===== src/rtl/cpu_clock_ctrl_pkg.sv =====
// rtl/cpu_clock_ctrl_pkg.sv - shared types and default constants for the CPU clock controller
//
// Purpose: state encoding and parameter defaults used by cpu_clock_ctrl.
// Ports:   none (package).
package cpu_ctrl_pkg;

    typedef enum logic [1:0] {
        STEP   = 2'd0,
        RUN    = 2'd1,
        HALTED = 2'd2
    } clk_state_t;

    localparam int DEF_RUN_DIV       = 12000000;
    localparam int DEF_REPEAT_DELAY  = 6000000;
    localparam int DEF_REPEAT_PERIOD = 1200000;

endpackage


===== src/rtl/cpu_clock_ctrl_edge_detect.sv =====
// rtl/cpu_clock_ctrl_edge_detect.sv - one-cycle rising-edge pulse from a level input
//
// Purpose: flags the first cycle a level input is high. History resets to 1 so
//          a level held through reset does not register as a press.
// Ports:
//   clk      in  system clock
//   rst      in  synchronous active-high reset
//   i_level  in  debounced level, synchronous to clk
//   o_edge   out combinational rising-edge pulse
module edge_detect (
    input  logic clk,
    input  logic rst,
    input  logic i_level,
    output logic o_edge
);

    logic r_level_q;

    always_ff @(posedge clk) begin
        if (rst) begin
            r_level_q <= 1'b1;
        end else begin
            r_level_q <= i_level;
        end
    end

    assign o_edge = i_level & ~r_level_q;

endmodule


===== src/rtl/cpu_clock_ctrl.sv =====
// rtl/cpu_clock_ctrl.sv - clock-enable sequencer for the 8-bit CPU (step / run / halt)
//
// Purpose: issues single-cycle cpu_ce pulses from the step button, from a run-mode
//          divider, and stops permanently on HLT until reset.
// Optional: macro STEP_AUTOREPEAT_EN adds step-button auto-repeat in STEP mode.
// Ports:
//   clk         in  system clock
//   rst         in  synchronous active-high reset
//   btn_step    in  debounced step button level
//   btn_mode    in  debounced mode button level (press toggles step/run)
//   halt_in     in  CPU HLT line
//   cpu_ce      out registered one-cycle enable to the CPU
//   run_mode    out 1 = free-run
//   halted      out 1 = halt latched
//   step_count  out wrapping count of cpu_ce pulses
module cpu_clock_ctrl
    import cpu_ctrl_pkg::*;
#(
    parameter int DIV_WIDTH     = 24,
    parameter int RUN_DIV       = DEF_RUN_DIV,
    parameter int CNT_WIDTH     = 16
`ifdef STEP_AUTOREPEAT_EN
    ,
    parameter int REPEAT_DELAY  = DEF_REPEAT_DELAY,
    parameter int REPEAT_PERIOD = DEF_REPEAT_PERIOD
`endif
) (
    input  logic                 clk,
    input  logic                 rst,
    input  logic                 btn_step,
    input  logic                 btn_mode,
    input  logic                 halt_in,
    output logic                 cpu_ce,
    output logic                 run_mode,
    output logic                 halted,
    output logic [CNT_WIDTH-1:0] step_count
);

    localparam logic [DIV_WIDTH-1:0] DIV_TC = DIV_WIDTH'(RUN_DIV - 1);

    clk_state_t            r_state;
    clk_state_t            w_next_state;
    logic [DIV_WIDTH-1:0]  r_div;
    logic [DIV_WIDTH-1:0]  w_div_next;
    logic                  w_pulse;
    logic                  r_cpu_ce;
    logic                  r_run_mode;
    logic                  r_halted;
    logic [CNT_WIDTH-1:0]  r_step_count;
    logic                  w_step_edge;
    logic                  w_mode_edge;
    logic                  w_rep_fire;

    edge_detect u_step_edge (
        .clk     (clk),
        .rst     (rst),
        .i_level (btn_step),
        .o_edge  (w_step_edge)
    );

    edge_detect u_mode_edge (
        .clk     (clk),
        .rst     (rst),
        .i_level (btn_mode),
        .o_edge  (w_mode_edge)
    );

`ifdef STEP_AUTOREPEAT_EN
    localparam int REP_MAX = (REPEAT_DELAY > REPEAT_PERIOD) ? REPEAT_DELAY : REPEAT_PERIOD;
    localparam int REP_W   = $clog2(REP_MAX + 1);

    // r_rep_cnt counts held cycles since the last pulse; r_rep_active switches the
    // target from the initial delay to the repeat period after the first repeat.
    logic [REP_W-1:0] r_rep_cnt;
    logic             r_rep_active;

    assign w_rep_fire = (r_state == STEP) && btn_step && !w_step_edge &&
                        (r_rep_active ? (r_rep_cnt == REP_W'(REPEAT_PERIOD))
                                      : (r_rep_cnt == REP_W'(REPEAT_DELAY)));

    always_ff @(posedge clk) begin
        if (rst || (r_state != STEP) || !btn_step) begin
            r_rep_cnt    <= '0;
            r_rep_active <= 1'b0;
        end else if (w_step_edge) begin
            r_rep_cnt    <= REP_W'(1);
            r_rep_active <= 1'b0;
        end else if (w_rep_fire) begin
            r_rep_cnt    <= REP_W'(1);
            r_rep_active <= 1'b1;
        end else begin
            r_rep_cnt    <= r_rep_cnt + REP_W'(1);
        end
    end
`else
    assign w_rep_fire = 1'b0;
`endif

    // Priority inside each state: halt, then mode toggle, then step/terminal count.
    always_comb begin
        w_next_state = r_state;
        w_div_next   = r_div;
        w_pulse      = 1'b0;
        case (r_state)
            STEP: begin
                if (halt_in) begin
                    w_next_state = HALTED;
                end else if (w_mode_edge) begin
                    w_next_state = RUN;
                    w_div_next   = '0;
                end else if (w_step_edge || w_rep_fire) begin
                    w_pulse = 1'b1;
                end
            end
            RUN: begin
                if (halt_in) begin
                    w_next_state = HALTED;
                    w_div_next   = '0;
                end else if (w_mode_edge) begin
                    w_next_state = STEP;
                    w_div_next   = '0;
                end else if (r_div == DIV_TC) begin
                    w_pulse    = 1'b1;
                    w_div_next = '0;
                end else begin
                    w_div_next = r_div + DIV_WIDTH'(1);
                end
            end
            HALTED: begin
                w_next_state = HALTED;
            end
            default: begin
                w_next_state = STEP;
                w_div_next   = '0;
            end
        endcase
    end

    always_ff @(posedge clk) begin
        if (rst) begin
            r_state      <= STEP;
            r_div        <= '0;
            r_cpu_ce     <= 1'b0;
            r_run_mode   <= 1'b0;
            r_halted     <= 1'b0;
            r_step_count <= '0;
        end else begin
            r_state    <= w_next_state;
            r_div      <= w_div_next;
            r_cpu_ce   <= w_pulse;
            r_run_mode <= (w_next_state == RUN);
            r_halted   <= (w_next_state == HALTED);
            if (w_pulse) begin
                r_step_count <= r_step_count + CNT_WIDTH'(1);
            end
        end
    end

    assign cpu_ce     = r_cpu_ce;
    assign run_mode   = r_run_mode;
    assign halted     = r_halted;
    assign step_count = r_step_count;

endmodule


===== config.mk =====
export PLATFORM = ihp-sg13g2
export DESIGN_NAME = cpu_clock_ctrl
export DESIGN_NICKNAME = d
export VERILOG_FILES = /design/src/rtl/cpu_clock_ctrl_pkg.sv /design/src/rtl/cpu_clock_ctrl_edge_detect.sv /design/src/rtl/cpu_clock_ctrl.sv
export SDC_FILE = /design/constraint.sdc
export NUM_CORES = 1
export LEC_CHECK = 0
export BUFFER_PORTS_ARGS = -buffer_cell sg13g2_buf_2
export CAP_MARGIN = 20
export CORE_MARGIN = 25
export CORE_UTILIZATION = 35
export CTS_BUF_LIST = sg13g2_buf_8
export CTS_CLUSTER_DIAMETER = 30
export DETAILED_ROUTE_END_ITERATION = 10
export MAX_ROUTING_LAYER = Metal4
export PLACE_DENSITY = 0.49
export SLEW_MARGIN = 15
export SYNTH_ARGS = -nofsm -noshare
export SYNTH_HDL_FRONTEND = slang
export SYNTH_SLANG_ARGS = --single-unit

===== constraint.sdc =====
create_clock -name clk -period 1.5 [get_ports clk]
set_input_delay 0.075 -clock clk [delete_from_list [all_inputs] [get_ports clk]]
set_output_delay 0.075 -clock clk [all_outputs]
set_load 0.02 [all_outputs]

======== Word-level counts from Yosys, hierarchy flattened ========
Cells that the tools add are included.
storage, ports and cells
  register bits after elaboration ......... 47
  bits in writable memories ............... 0
  bits of input ports ..................... 5
  bits in latches ......................... 0
  bits in read-only memories .............. 0
  memories ................................ 0
cells by class
  order comparisons ....................... 0
  divide/modulo/power cells ............... 0
  equal/unequal tests ..................... 7
  multiplexer cells ....................... 18
  shift-type cells ........................ 0
  add/subtract/negate cells ............... 2
  reduce and logical (&&, ||, !) cells .... 2
  bitwise operators ....................... 5
  $mul .................................... 0
operator list
  cell                   number
  $mux 24                5
  $pmux 24 s3            1
  $add 24x1->24 const B  1
  $eq 24x24->1 const B   1
  $add 16x1->16 const B  1
  $mux 2                 4
  $mux 1                 6
  $pmux 2 s3             1
  $eq 2x1->1 const B     2
  $eq 2x2->1 const B     2
  $not 1->1              3
  $reduce_and 3->1       1
  $and 1x1->1            2
  $logic_not 2->1        1
  $ne 2x1->1 const B     1
  $ne 2x2->1 const B     1
  $pmux 1 s2             1

======== Depth between registers and ports, before layout ========
Gate-level depths: netlist of run 1.
  depth in word-level cells ............... 6
  gate-level depth with buffers ........... 8
  depth with buffers taken out ............ 5

======== By module ========
From an unflattened synthesis of run 1, not the netlist that was laid out.
unflattened totals
  cells, all modules ...................... 321
  area, all modules ....................... 4953.0 µm²
by module, submodules not included
  module          instances  area an instance (µm²)  cells each  seq. area each (µm²)
  cpu_clock_ctrl  1          4804.2                  313         2106.5
  edge_detect     2          74.4                    4           49.0

======== Worst setup path after synthesis of run 1 ========
OpenSTA, ideal clock, no wires.
  path type ............................... register to register
  start ................................... reg r_div[5]
  end ..................................... reg r_step_count[14] (netlist: step_count[14])
  buffers on the path ..................... 2
  setup time .............................. 0.122 ns
  path slack .............................. 0.185 ns
  period minus slack after synthesis ...... 1.315 ns
  stages on the path, launching flop included .. 8
  arrival time ............................ 1.193 ns
  cell sequence ........................... dfrbpq_1 > nand4_1 > nor3_2 > nand4_1 > buf_4 > buf_8 > a21oi_1 > mux2_1
between the ends
  word-level cells in the longest chain between the ends .. 5
RTL lines
  item                    line                   source
  start, declared         cpu_clock_ctrl.sv:43   logic [DIV_WIDTH-1:0] r_div;
  start signal, assigned  cpu_clock_ctrl.sv:149  r_div <= w_div_next;
  $eq 24x24->1            cpu_clock_ctrl.sv:122  end else if (r_div == DIV_TC) begin
  $mux 1                  cpu_clock_ctrl.sv:122
  $mux 1                  cpu_clock_ctrl.sv:119  end else if (w_mode_edge) begin
  $mux 1                  cpu_clock_ctrl.sv:116  if (halt_in) begin
  $pmux 1 s2              cpu_clock_ctrl.sv:104  case (r_state)
  end signal, assigned    cpu_clock_ctrl.sv:154  r_step_count <= r_step_count + CNT_WIDTH'(1);
  end, declared           cpu_clock_ctrl.sv:49   logic [CNT_WIDTH-1:0] r_step_count;
No other way between the ends.
A chain may end at the register's enable or synchronous reset.

======== Final worst setup path of run 1 ========
  start ................................... reg r_div[1]
  end ..................................... reg r_step_count[1] (netlist: step_count[1])
Same word-level chain as after synthesis.

==> results.sh, run 1 <==
export IMPL_clk_pin_slew_worst_setup_hold_paths_ns=0.03
export IMPL_ys_flop_type="dfrbpq_1"
export IMPL_die_w_um=167
export IMPL_top_level_ports=24
export IMPL_gp_congestion=0.614
export IMPL_worst_slew_pin_slew_ns=0.274
export IMPL_power_leakage_nw=479
export IMPL_firstDrtPassIters=4
export IMPL_timing_hold_worst_class="input pin to flop"
export IMPL_viasPerCell=5.74
export IMPL_fill_cells=879
export IMPL_syn_inst=311
export IMPL_tap_cell_count=0
export IMPL_final_period_utilization_pct=93.5
export IMPL_final_nets=416
export IMPL_cts_root_buf="buf_8"
export IMPL_required_ns=1.56
export IMPL_drv_fanout=0
export IMPL_post_synth_top_area_cell="dfrbpq_1"
export IMPL_port_buffers=23
export IMPL_max_cap_viol_count=0
export IMPL_power_per_cell_area_nw_per_um2=438
export IMPL_timing_setup_tns_ns=0
export IMPL_synth_seq_cells=45
export IMPL_rsz0062_at_grt="false"
export IMPL_groute_usage_overall_pct=6.10
export IMPL_initial_utilization_pct=36.4
export IMPL_hold_viol=0
export IMPL_rows=30
export IMPL_final_cell_count_no_fill=412
export IMPL_antenna_found_initial=0
export IMPL_ir_worst_vdd_mv=4.30
export IMPL_post_synth_top_count_cell="dfrbpq_1"
export IMPL_detailed_place_hpwl_um=6710
export IMPL_fmax_mhz=713
export IMPL_drive_above_1_share_pct=9.95
export IMPL_antennaDiodeCount=0
export IMPL_worst_slew_margin_rel_pct=89.1
export IMPL_criticalPathCategory="flop to flop"
export IMPL_cts_tree="done"
export IMPL_top_cell_type_s_share_of_synthesized_area_pct=45.7
export IMPL_endpoint_kind="flop"
export IMPL_vias_in_the_first_global_route=2366
export IMPL_route_final_wire_length_um=8730
export IMPL_die_height_um=167
export IMPL_h_tree_depth=3
export IMPL_dieArea_um2=28000
export IMPL_dp_cells=400
export IMPL_cts_post_setup_buffers_inserted=0
export IMPL_cts_hold_buf=0
export IMPL_core_um2=13200
export IMPL_antenna_violating_nets_post_route=0
export IMPL_grt_first_pass_wirelength_um=14300
export IMPL_worst_hold_path_num_cells=2
export IMPL_syn_mean_instance_area_um2=15.5
export IMPL_synthToLayoutAreaGrowth_pct=18.2
export IMPL_place_ws_ns=0.0159
export IMPL_timing_final_ws_setup_ns=0.0976
export IMPL_critPathLaunchType="flop"
export IMPL_grt_overflow_total=0
export IMPL_seq_area_um2=2200
export IMPL_num_vias=2365
export IMPL_pin_count_of_the_biggest_net_entering_global_routing=9
export IMPL_yosys_warnings=1
export IMPL_worst_endpoint_arrival_ns=1.46
export IMPL_post_synth_main_area_contributors="dfrbpq_1, nand4_1, mux2_1"
export IMPL_yosys_top_cells_count="dfrbpq_1, nor2_1, a21oi_1"
export IMPL_outcome="complete, no violations"
export IMPL_yosysUniqueCellTypes=29
export IMPL_maxSlewViolCount=0
export IMPL_post_cts_resized_instances=0
export IMPL_final_clock_skew_ns=0.00245
export IMPL_drt_first_iter_violations=105
export IMPL_fin_hold_ws_ns=0.0797
export IMPL_path_max_fanout=8
export IMPL_clock_sinks=45
export IMPL_multiInputGateArea_um2=2350
export IMPL_cell_area_after_synthesis_um2=4820
export IMPL_sequential_area_share_after_synthesis_pct=45.7
export IMPL_cts_inserted_buffers=9
export IMPL_min_tclk_post_route_ns=1.40
export IMPL_setup_violations=0
export IMPL_wire_per_inst_um=21.2
export IMPL_drc_errors=0
export IMPL_r2r_worst_path_cells=8
export IMPL_clk_insertion_delay_late_ns=0.18
export IMPL_max_clock_path_buffers=2
==> registers in the layout, summed over array words and instances, names as in the netlist <==
register	cells
r_div	24
r_state	1
cpu_ce	1
run_mode	1
u_mode_edge.r_level_q	1
step_count	16
u_step_edge.r_level_q	1
==> kinds of logic (layout without fill, tap and decap cells) <==
family	count (synthesis)	after routing	synth area share, %
AO/OA/AOI/OAI	44	44	8.47
other	1	45	0.151
XOR/XNOR	8	8	2.41
AND/OR/NAND/NOR	165	165	31.7
multiplexers	16	16	6.02
buffers and inverters	32	89	5.53
flip-flops	45	45	45.7
==> critical path, stage by stage, from the launching register on <==
cell      delay, ns
dfrbpq_1       0.22
nand4_1        0.12
buf_1          0.14
nor3_2         0.10
nand4_1        0.12
buf_2          0.14
buf_1          0.14
a21oi_1        0.13
mux2_1         0.18
==> metrics by stage <==
| step | power [mW] | util, % | cell area [um2] |
|---|---|---|---|
| after floorplan | 1.71 | - | 5140 |
| final | 2.49 | 43.1 | 5700 |
| after global routing | 2.59 | 43.1 | 5700 |
| after global placement | 1.74 | 41.2 | 5450 |
| after detailed placement | 1.74 | 41.2 | 5450 |
| after CTS | 2.53 | 43.0 | 5680 |
==> final timing paths <==
kind              from               endpoint  slack, ns
min reg2reg  r_div[18]              r_div[18]       0.32
min           btn_step  u_step_edge.r_level_q       0.08
max           r_div[1]          step_count[1]        0.1
max reg2reg   r_div[1]          step_count[1]        0.1
==> report_power, final <==
group	switching, mW	internal [mW]
clock	0.320	0.447
sequential	0.00539	1.63
combinational	0.0629	0.0243
==> cells in the final DEF (no fill, tap or decap), drive strengths merged, types with 5 or more instances in the layout <==
| cell type | count |
|---|---|
| inv | 16 |
| nor2b | 20 |
| buf | 73 |
| and2 | 12 |
| tiehi | 45 |
| mux2 | 16 |
| nor4 | 6 |
| nand4 | 29 |
| xnor2 | 7 |
| nand2 | 19 |
| nand3b | 5 |
| nand3 | 19 |
| a22oi | 5 |
| dfrbpq | 45 |
| nor3 | 10 |
| a21oi | 30 |
| nor2 | 38 |
| o21ai | 9 |
==> per-layer routing <==
metal / routed length (um) / share of wire (%) / vias to the layer above / GRT usage [%]
Metal1: - / - / 1287 / -
Metal2: 4740 / 54 / 1045 / 11.0
Metal3: 3890 / 45 / 33 / 7.06
Metal4: 99 / 1.1 / 0 / 0
Metal5: 0 / 0 / - / -
==> layout make-up <==
| cell class | count | share of cell area, % |
|---|---|---|
| inverters | 13 | 1.24 |
| clock inverters | 3 | 0.287 |
| clock buffers | 9 | 3.73 |
| tie cells | 45 | 5.73 |
| multi-input cells | 233 | 41.3 |
| repair buffers | 64 | 9.02 |
| flip-flops and latches | 45 | 38.7 |
Power figures use the tool's default switching activity.
==> run 2: changes to the inputs <==
- CELL_PAD_IN_SITES_DETAIL_PLACEMENT: default -> 1
- CELL_PAD_IN_SITES_GLOBAL_PLACEMENT: default -> 1
- PLACE_DENSITY: 0.49 -> 0.6
==> results.sh, run 2 (synthesis gave the netlist of run 1 again) <==
export IMPL_path_max_fanout=8
export IMPL_worst_slew_pin_slew_ns=0.294
export IMPL_drc_errors=0
export IMPL_timing_rr_end="r_div[22]"
export IMPL_final_nets=419
export IMPL_antenna_violating_nets_post_route=0
export IMPL_outcome="complete, no violations"
export IMPL_fmax_mhz=735
export IMPL_firstDrtPassIters=4
export IMPL_pin_count_of_the_biggest_net_entering_global_routing=9
export IMPL_largest_register_ffs=24
export IMPL_drv_fanout=0
export IMPL_end_of_the_worst_hold_path="u_mode_edge.r_level_q"
export IMPL_rows=30
export IMPL_cts_hold_buf=0
export IMPL_route_layer_metal2_wl_um=5430
export IMPL_rsz0062_at_grt="false"
export IMPL_wire_per_inst_um=22.9
export IMPL_criticalPathCategory="flop to flop"
export IMPL_cts_inserted_buffers=9
export IMPL_cts_tree="done"
export IMPL_maxSlewViolCount=0
export IMPL_top_level_ports=24
export IMPL_hold_viol=0
export IMPL_power_leakage_nw=450
export IMPL_power_per_cell_area_nw_per_um2=432
export IMPL_max_clock_path_buffers=2
export IMPL_groute_usage_overall_pct=6.58
export IMPL_drive_above_1_share_pct=10.8
export IMPL_detailed_place_hpwl_um=7250
export IMPL_route_final_wire_length_um=9510
export IMPL_holdCritStartpoint="btn_mode"
export IMPL_final_period_utilization_pct=90.7
export IMPL_worst_slew_margin_rel_pct=88.3
export IMPL_max_cap_viol_count=0
export IMPL_final_clock_skew_ns=0.00342
export IMPL_cts_root_buf="buf_8"
export IMPL_fill_cells=954
export IMPL_clk_insertion_delay_late_ns=0.17
export IMPL_synthToLayoutAreaGrowth_pct=19.7
export IMPL_required_ns=1.55
export IMPL_antenna_found_initial=0
export IMPL_timing_reg2reg_setup_slack_ns=0.14
export IMPL_r2r_worst_path_cells=8
export IMPL_core_um2=13200
export IMPL_port_buffers=23
export IMPL_setup_violations=0
export IMPL_cpMaxStageDelayCell="nor4_2"
export IMPL_ir_worst_vdd_mv=5.52
export IMPL_slowest_delay_ns=0.21
export IMPL_regToRegStartpoint="r_div[4]"
export IMPL_dieArea_um2=28000
export IMPL_num_vias=2387
export IMPL_wl_metal4_um=214
export IMPL_highest_layer="Metal4"
export IMPL_detailroute_wirelength_metal3_um=3870
export IMPL_top_register="r_div"
export IMPL_die_height_um=167
export IMPL_totalPowerFinal_mw=2.49
export IMPL_die_w_um=167
export IMPL_grt_overflow_total=0
export IMPL_worst_endpoint_arrival_ns=1.41
export IMPL_timing_setup_tns_ns=0
export IMPL_vias_in_the_first_global_route=2489
export IMPL_worstPathCellList="nand4_1 > buf_1 > nor4_2 > buf_8 > buf_1 > nand4_1 > a21oi_1 > o21ai_1"
export IMPL_most_common_layout_cells="dfrbpq_1, tiehi, nor2_1, buf_1, a21oi_1"
export IMPL_clk_pin_slew_worst_setup_hold_paths_ns=0.03
export IMPL_critPathLaunchType="flop"
export IMPL_initial_utilization_pct=36.4
export IMPL_viasPerCell=5.75
export IMPL_grt_first_pass_wirelength_um=15600
export IMPL_timing_hold_worst_class="input pin to flop"
export IMPL_h_tree_depth=3
export IMPL_endpoint_kind="flop"
export IMPL_worst_hold_path_num_cells=2
export IMPL_min_tclk_post_route_ns=1.36
export IMPL_tap_cell_count=0
export IMPL_drt_first_iter_violations=130
export IMPL_clock_sinks=45
export IMPL_gp_congestion=0.610
export IMPL_antennaDiodeCount=0
-- run 2: cell count changes in the layout (fill, tap and decap cells not counted), sizes merged --
cell  delta
buf      +3
-- run 2: per-stage QoR --
| stage | utilization (%) | hold slack (ns) | instances | setup WS (ns) | instance area [um2] |
|---|---|---|---|---|---|
| after floorplan | - | 0.184 | 355 | 0.185 | 5140 |
| after global routing | 43.6 | 0.0735 | 415 | 0.00309 | 5770 |
| after detailed placement | 41.5 | 0.260 | 400 | 0.112 | 5490 |
| after global placement | 41.5 | 0.254 | 400 | 0.136 | 5490 |
| final | 43.6 | 0.0826 | 415 | 0.139 | 5770 |
| after CTS | 43.2 | 0.0733 | 412 | 0.106 | 5720 |
-- run 2: final cells by class --
class / instances / area [um2] / share of cell area, %
multi-input cells: 233 / 2350 / 40.8
flip-flops and latches: 45 / 2200 / 38.2
inverters: 13 / 70.8 / 1.23
repair buffers: 67 / 584 / 10.1
clock buffers: 9 / 212 / 3.68
tie cells: 45 / 327 / 5.66
clock inverters: 3 / 16.3 / 0.283
-- run 2: worst max path at each step --
stage | from | to | slack, ns | cells past startpoint
2_1_floorplan | r_div[5] | step_count[14] | 0.19 | 7
3_3_place_gp | r_div[4] | r_div[22] | 0.14 | 8
3_5_place_dp | r_div[12] | step_count[14] | 0.11 | 6
4_1_cts | r_div[12] | step_count[14] | 0.11 | 6
5_1_grt | r_div[4] | r_div[22] | 0.003 | 8
6_report | r_div[4] | r_div[22] | 0.14 | 8
-- run 2: layer usage --
layer   up-vias  global-route usage [%]
Metal2     1064                    12.6
Metal5        -                       -
Metal3       32                    6.96
Metal1     1291                       -
Metal4        0                  0.0953
-- run 2: power breakdown --
| group | internal (mW) | total [mW] | switching [mW] |
|---|---|---|---|
| combinational | 0.0259 | 0.0905 | 0.0645 |
| clock | 0.447 | 0.760 | 0.312 |
| sequential | 1.63 | 1.64 | 0.00566 |
-- run 2: what timing repair did --
item                       in CTS  in global routing
hold endpoints to repair        0                  0
setup endpoints to repair       0                 14
resized for setup               0                  1
setup buffers                   0                  3
-- run 2: worst max-delay path, delay by kind of cell, from the launching register on --
kind	cells	cell delay, ns
simple gates	3	0.45
buf+inv	3	0.41
flops	1	0.20
compound gates	2	0.17
==> run 3: changes to the inputs <==
- ABC_AREA: default -> 1
- PLACE_DENSITY: 0.6 -> 0.61
==> results.sh, run 3 <==
export IMPL_detailroute_wirelength_metal3_um=3960
export IMPL_maxSlewViolCount=0
export IMPL_post_route_cell_area_um2=5670
export IMPL_worst_slew_margin_rel_pct=87.4
export IMPL_drt_first_iter_violations=89
export IMPL_viasPerCell=5.02
export IMPL_die_height_um=160
export IMPL_required_ns=1.55
export IMPL_syn_mean_instance_area_um2=14.6
export IMPL_min_tclk_post_route_ns=1.51
export IMPL_sequential_area_share_after_synthesis_pct=52.2
export IMPL_rows=28
export IMPL_seq_power_share_pct=66.1
export IMPL_fill_cells=844
export IMPL_tap_cell_count=0
export IMPL_clock_power_share_pct=31.0
export IMPL_ys_flop_type="dfrbpq_1"
export IMPL_top_cell_type_s_share_of_synthesized_area_pct=52.2
export IMPL_clk_pin_slew_worst_setup_hold_paths_ns=0.03
export IMPL_antenna_violating_nets_post_route=0
export IMPL_dieArea_um2=25500
export IMPL_cts_root_buf="buf_8"
export IMPL_cell_area_after_synthesis_um2=4220
export IMPL_wire_per_inst_um=20.4
export IMPL_pin_count_of_the_biggest_net_entering_global_routing=9
export IMPL_power_switching_mw=0.373
export IMPL_outcome="finished with violations"
export IMPL_yosys_warnings=1
export IMPL_clock_sinks=45
export IMPL_synth_compound_area_share_pct=7.57
export IMPL_power_leakage_nw=344
export IMPL_global_route_track_usage_on_metal3_pct=7.71
export IMPL_grt_util_metal4_pct=0
export IMPL_worst_endpoint_arrival_ns=1.56
export IMPL_largest_register_ffs=24
export IMPL_vias_in_the_first_global_route=2354
export IMPL_final_nets=446
export IMPL_initial_utilization_pct=36.6
export IMPL_route_final_wire_length_um=9020
export IMPL_grt_overflow_total=0
export IMPL_r2r_worst_path_cells=12
export IMPL_wl_metal4_um=38
export IMPL_yosys_area_share_simple_pct=33.4
export IMPL_post_synth_top_count_cell="nor2_1"
export IMPL_cts_tree="done"
export IMPL_fmax_mhz=660
export IMPL_most_common_layout_cells="buf_1, tiehi, nor2_1, inv_1, dfrbpq_1"
export IMPL_detailed_place_hpwl_um=6510
export IMPL_synth_comb_area_leader="simple AND/OR/NAND/NOR gates"
export IMPL_mostFrequentLayoutCell="buf_1"
export IMPL_crit_start="r_div[0]"
export IMPL_core_um2=11500
export IMPL_cts_hold_buf=0
export IMPL_synth_mux_area_fraction_pct=0
export IMPL_synth_xor_area_share_pct=0.344
export IMPL_clk_insertion_delay_late_ns=0.17
export IMPL_grt_use_metal2_pct=12.1
export IMPL_post_synth_main_area_contributors="dfrbpq_1, nor2_1, nand2_1"
export IMPL_final_period_utilization_pct=101
export IMPL_max_clock_path_buffers=2
export IMPL_route_layer_metal2_wl_um=5020
export IMPL_yosys_top_cells_count="nor2_1, dfrbpq_1, nand2_1"
export IMPL_cts_inserted_buffers=9
export IMPL_die_w_um=160
export IMPL_failed_checks="setup timing"
export IMPL_timing_hold_worst_class="input pin to flop"
export IMPL_drive_above_1_share_pct=21.9
export IMPL_firstDrtPassIters=4
export IMPL_worst_setup_path_endpoint="r_div[23]"
export IMPL_switching_share_pct=15.1
export IMPL_dpl_instance_area_um2=5040
export IMPL_synth_seq_cells=45
export IMPL_antennaDiodeCount=0
export IMPL_internal_cell_power_mw=2.09
export IMPL_comb_power_share_pct=2.9
export IMPL_seq_area_um2=2230
export IMPL_yosysUniqueCellTypes=26
export IMPL_post_synth_top_area_cell="dfrbpq_1"
export IMPL_synthToLayoutAreaGrowth_pct=34.3
export IMPL_top_level_ports=24
export IMPL_drv_fanout=0
export IMPL_grt_first_pass_wirelength_um=14200
export IMPL_regToRegStartpoint="r_div[0]"
export IMPL_multiInputGateArea_um2=1860
export IMPL_syn_inst=290
export IMPL_criticalPathCategory="flop to flop"
export IMPL_antenna_found_initial=0
export IMPL_worst_slew_pin_slew_ns=0.316
export IMPL_most_used_routing_layer="Metal2"
export IMPL_gp_congestion=0.574
export IMPL_max_cap_viol_count=0
export IMPL_path_max_fanout=4
export IMPL_hold_viol=0
export IMPL_timing_reg2reg_setup_slack_ns=-0.01
export IMPL_timing_setup_tns_ns=-0.0142
export IMPL_num_vias=2217
export IMPL_critPathLaunchType="flop"
export IMPL_timing_rr_end="r_div[23]"
export IMPL_top_register="r_div"
export IMPL_endpoint_kind="flop"
export IMPL_drc_errors=0
export IMPL_setup_violations=1
export IMPL_port_buffers=23
export IMPL_h_tree_depth=3
export IMPL_rsz0062_at_grt="true"
export IMPL_groute_usage_overall_pct=6.70
export IMPL_power_per_cell_area_nw_per_um2=436
export IMPL_ir_worst_vdd_mv=4.07
export IMPL_timing_final_ws_setup_ns=-0.0142
export IMPL_final_clock_skew_ns=0.00209
[run 3: changes by cell type after synthesis, moves of 16 or more]
cell	change
inv_1	+26
nand2_1	+22
nand4_1	-20
a21oi_1	-16
mux2_1	-16
nor3_1	+16
[run 3: how the worst min path moves through the flow]
stage                   from                     to  slack (ns)  cells after the start
global placement         rst         step_count[15]        0.25                      2
finish                   rst         step_count[15]        0.06                      2
floorplan           btn_step  u_step_edge.r_level_q        0.18                      2
CTS                      rst         step_count[15]        0.06                      2
detailed placement       rst         step_count[15]        0.25                      2
global route             rst         step_count[15]        0.07                      2
[run 3: worst max-delay path: stages, from the launching register on]
cell and delay, ns:
dfrbpq_2 0.19, nand2_2 0.06, nor2_2 0.07, nand3_1 0.13
nor3_2 0.13, nand4_1 0.17, nor3_2 0.17, nand2_2 0.11
nor2_2 0.10, buf_1 0.09, nand3_1 0.06, nand3_1 0.05
a21oi_1 0.06
[run 3: cell type report]
class / count / area share, %
sequential: 45 / 39.3
inverter: 41 / 4.19
tie: 45 / 5.76
multi-input combinational: 198 / 32.8
clock buffer: 9 / 3.75
timing repair buffer: 101 / 14.0
clock inverter: 3 / 0.288
[run 3: power by group through the flow]
| stage | logic [mW] | clock network (mW) | registers (mW) |
|---|---|---|---|
| 4_1_cts | 0.0702 | 0.791 | 1.63 |
| 5_1_grt | 0.0832 | 0.848 | 1.63 |
| 3_3_place_gp | 0.0691 | 0 | 1.65 |
| 6_report | 0.0712 | 0.765 | 1.63 |
| 3_5_place_dp | 0.0694 | 0 | 1.65 |
| 2_1_floorplan | 0.0383 | 0 | 1.65 |
[run 3: timing repair]
item | CTS | global route
setup buffers | 16 | 20
pin swaps | 8 | 21
endpoints found under the setup margin | 6 | 24
resized for setup | 12 | 34
[run 3: logic make-up (layout without fill, tap and decap cells)]
group,after synthesis,after routing
DFF,45,45
AOI/OAI and AO/OA,32,32
buffers and inverters,46,154
other,1,45
and+or+nand+nor,165,165
xor gates and xnor gates,1,1
[run 3: per-stage QoR]
stage	hold slack, ns	total power [mW]	std cells	worst slack [ns]	utilization, %
3_5_place_dp	0.251	1.72	397	-0.0558	43.7
3_3_place_gp	0.246	1.71	397	-0.0474	43.7
6_report	0.0640	2.47	442	-0.0142	49.1
2_1_floorplan	0.178	1.69	334	0.141	-
5_1_grt	0.0665	2.56	442	-0.167	49.1
4_1_cts	0.0614	2.49	425	-0.00550	47.0
[run 3: layer usage]
layer   vias to the layer above  share of wire (%)
Metal1                     1243                  -
Metal2                      964                 56
Metal3                       10                 44
Metal4                        0               0.42
Metal5                        -                  0
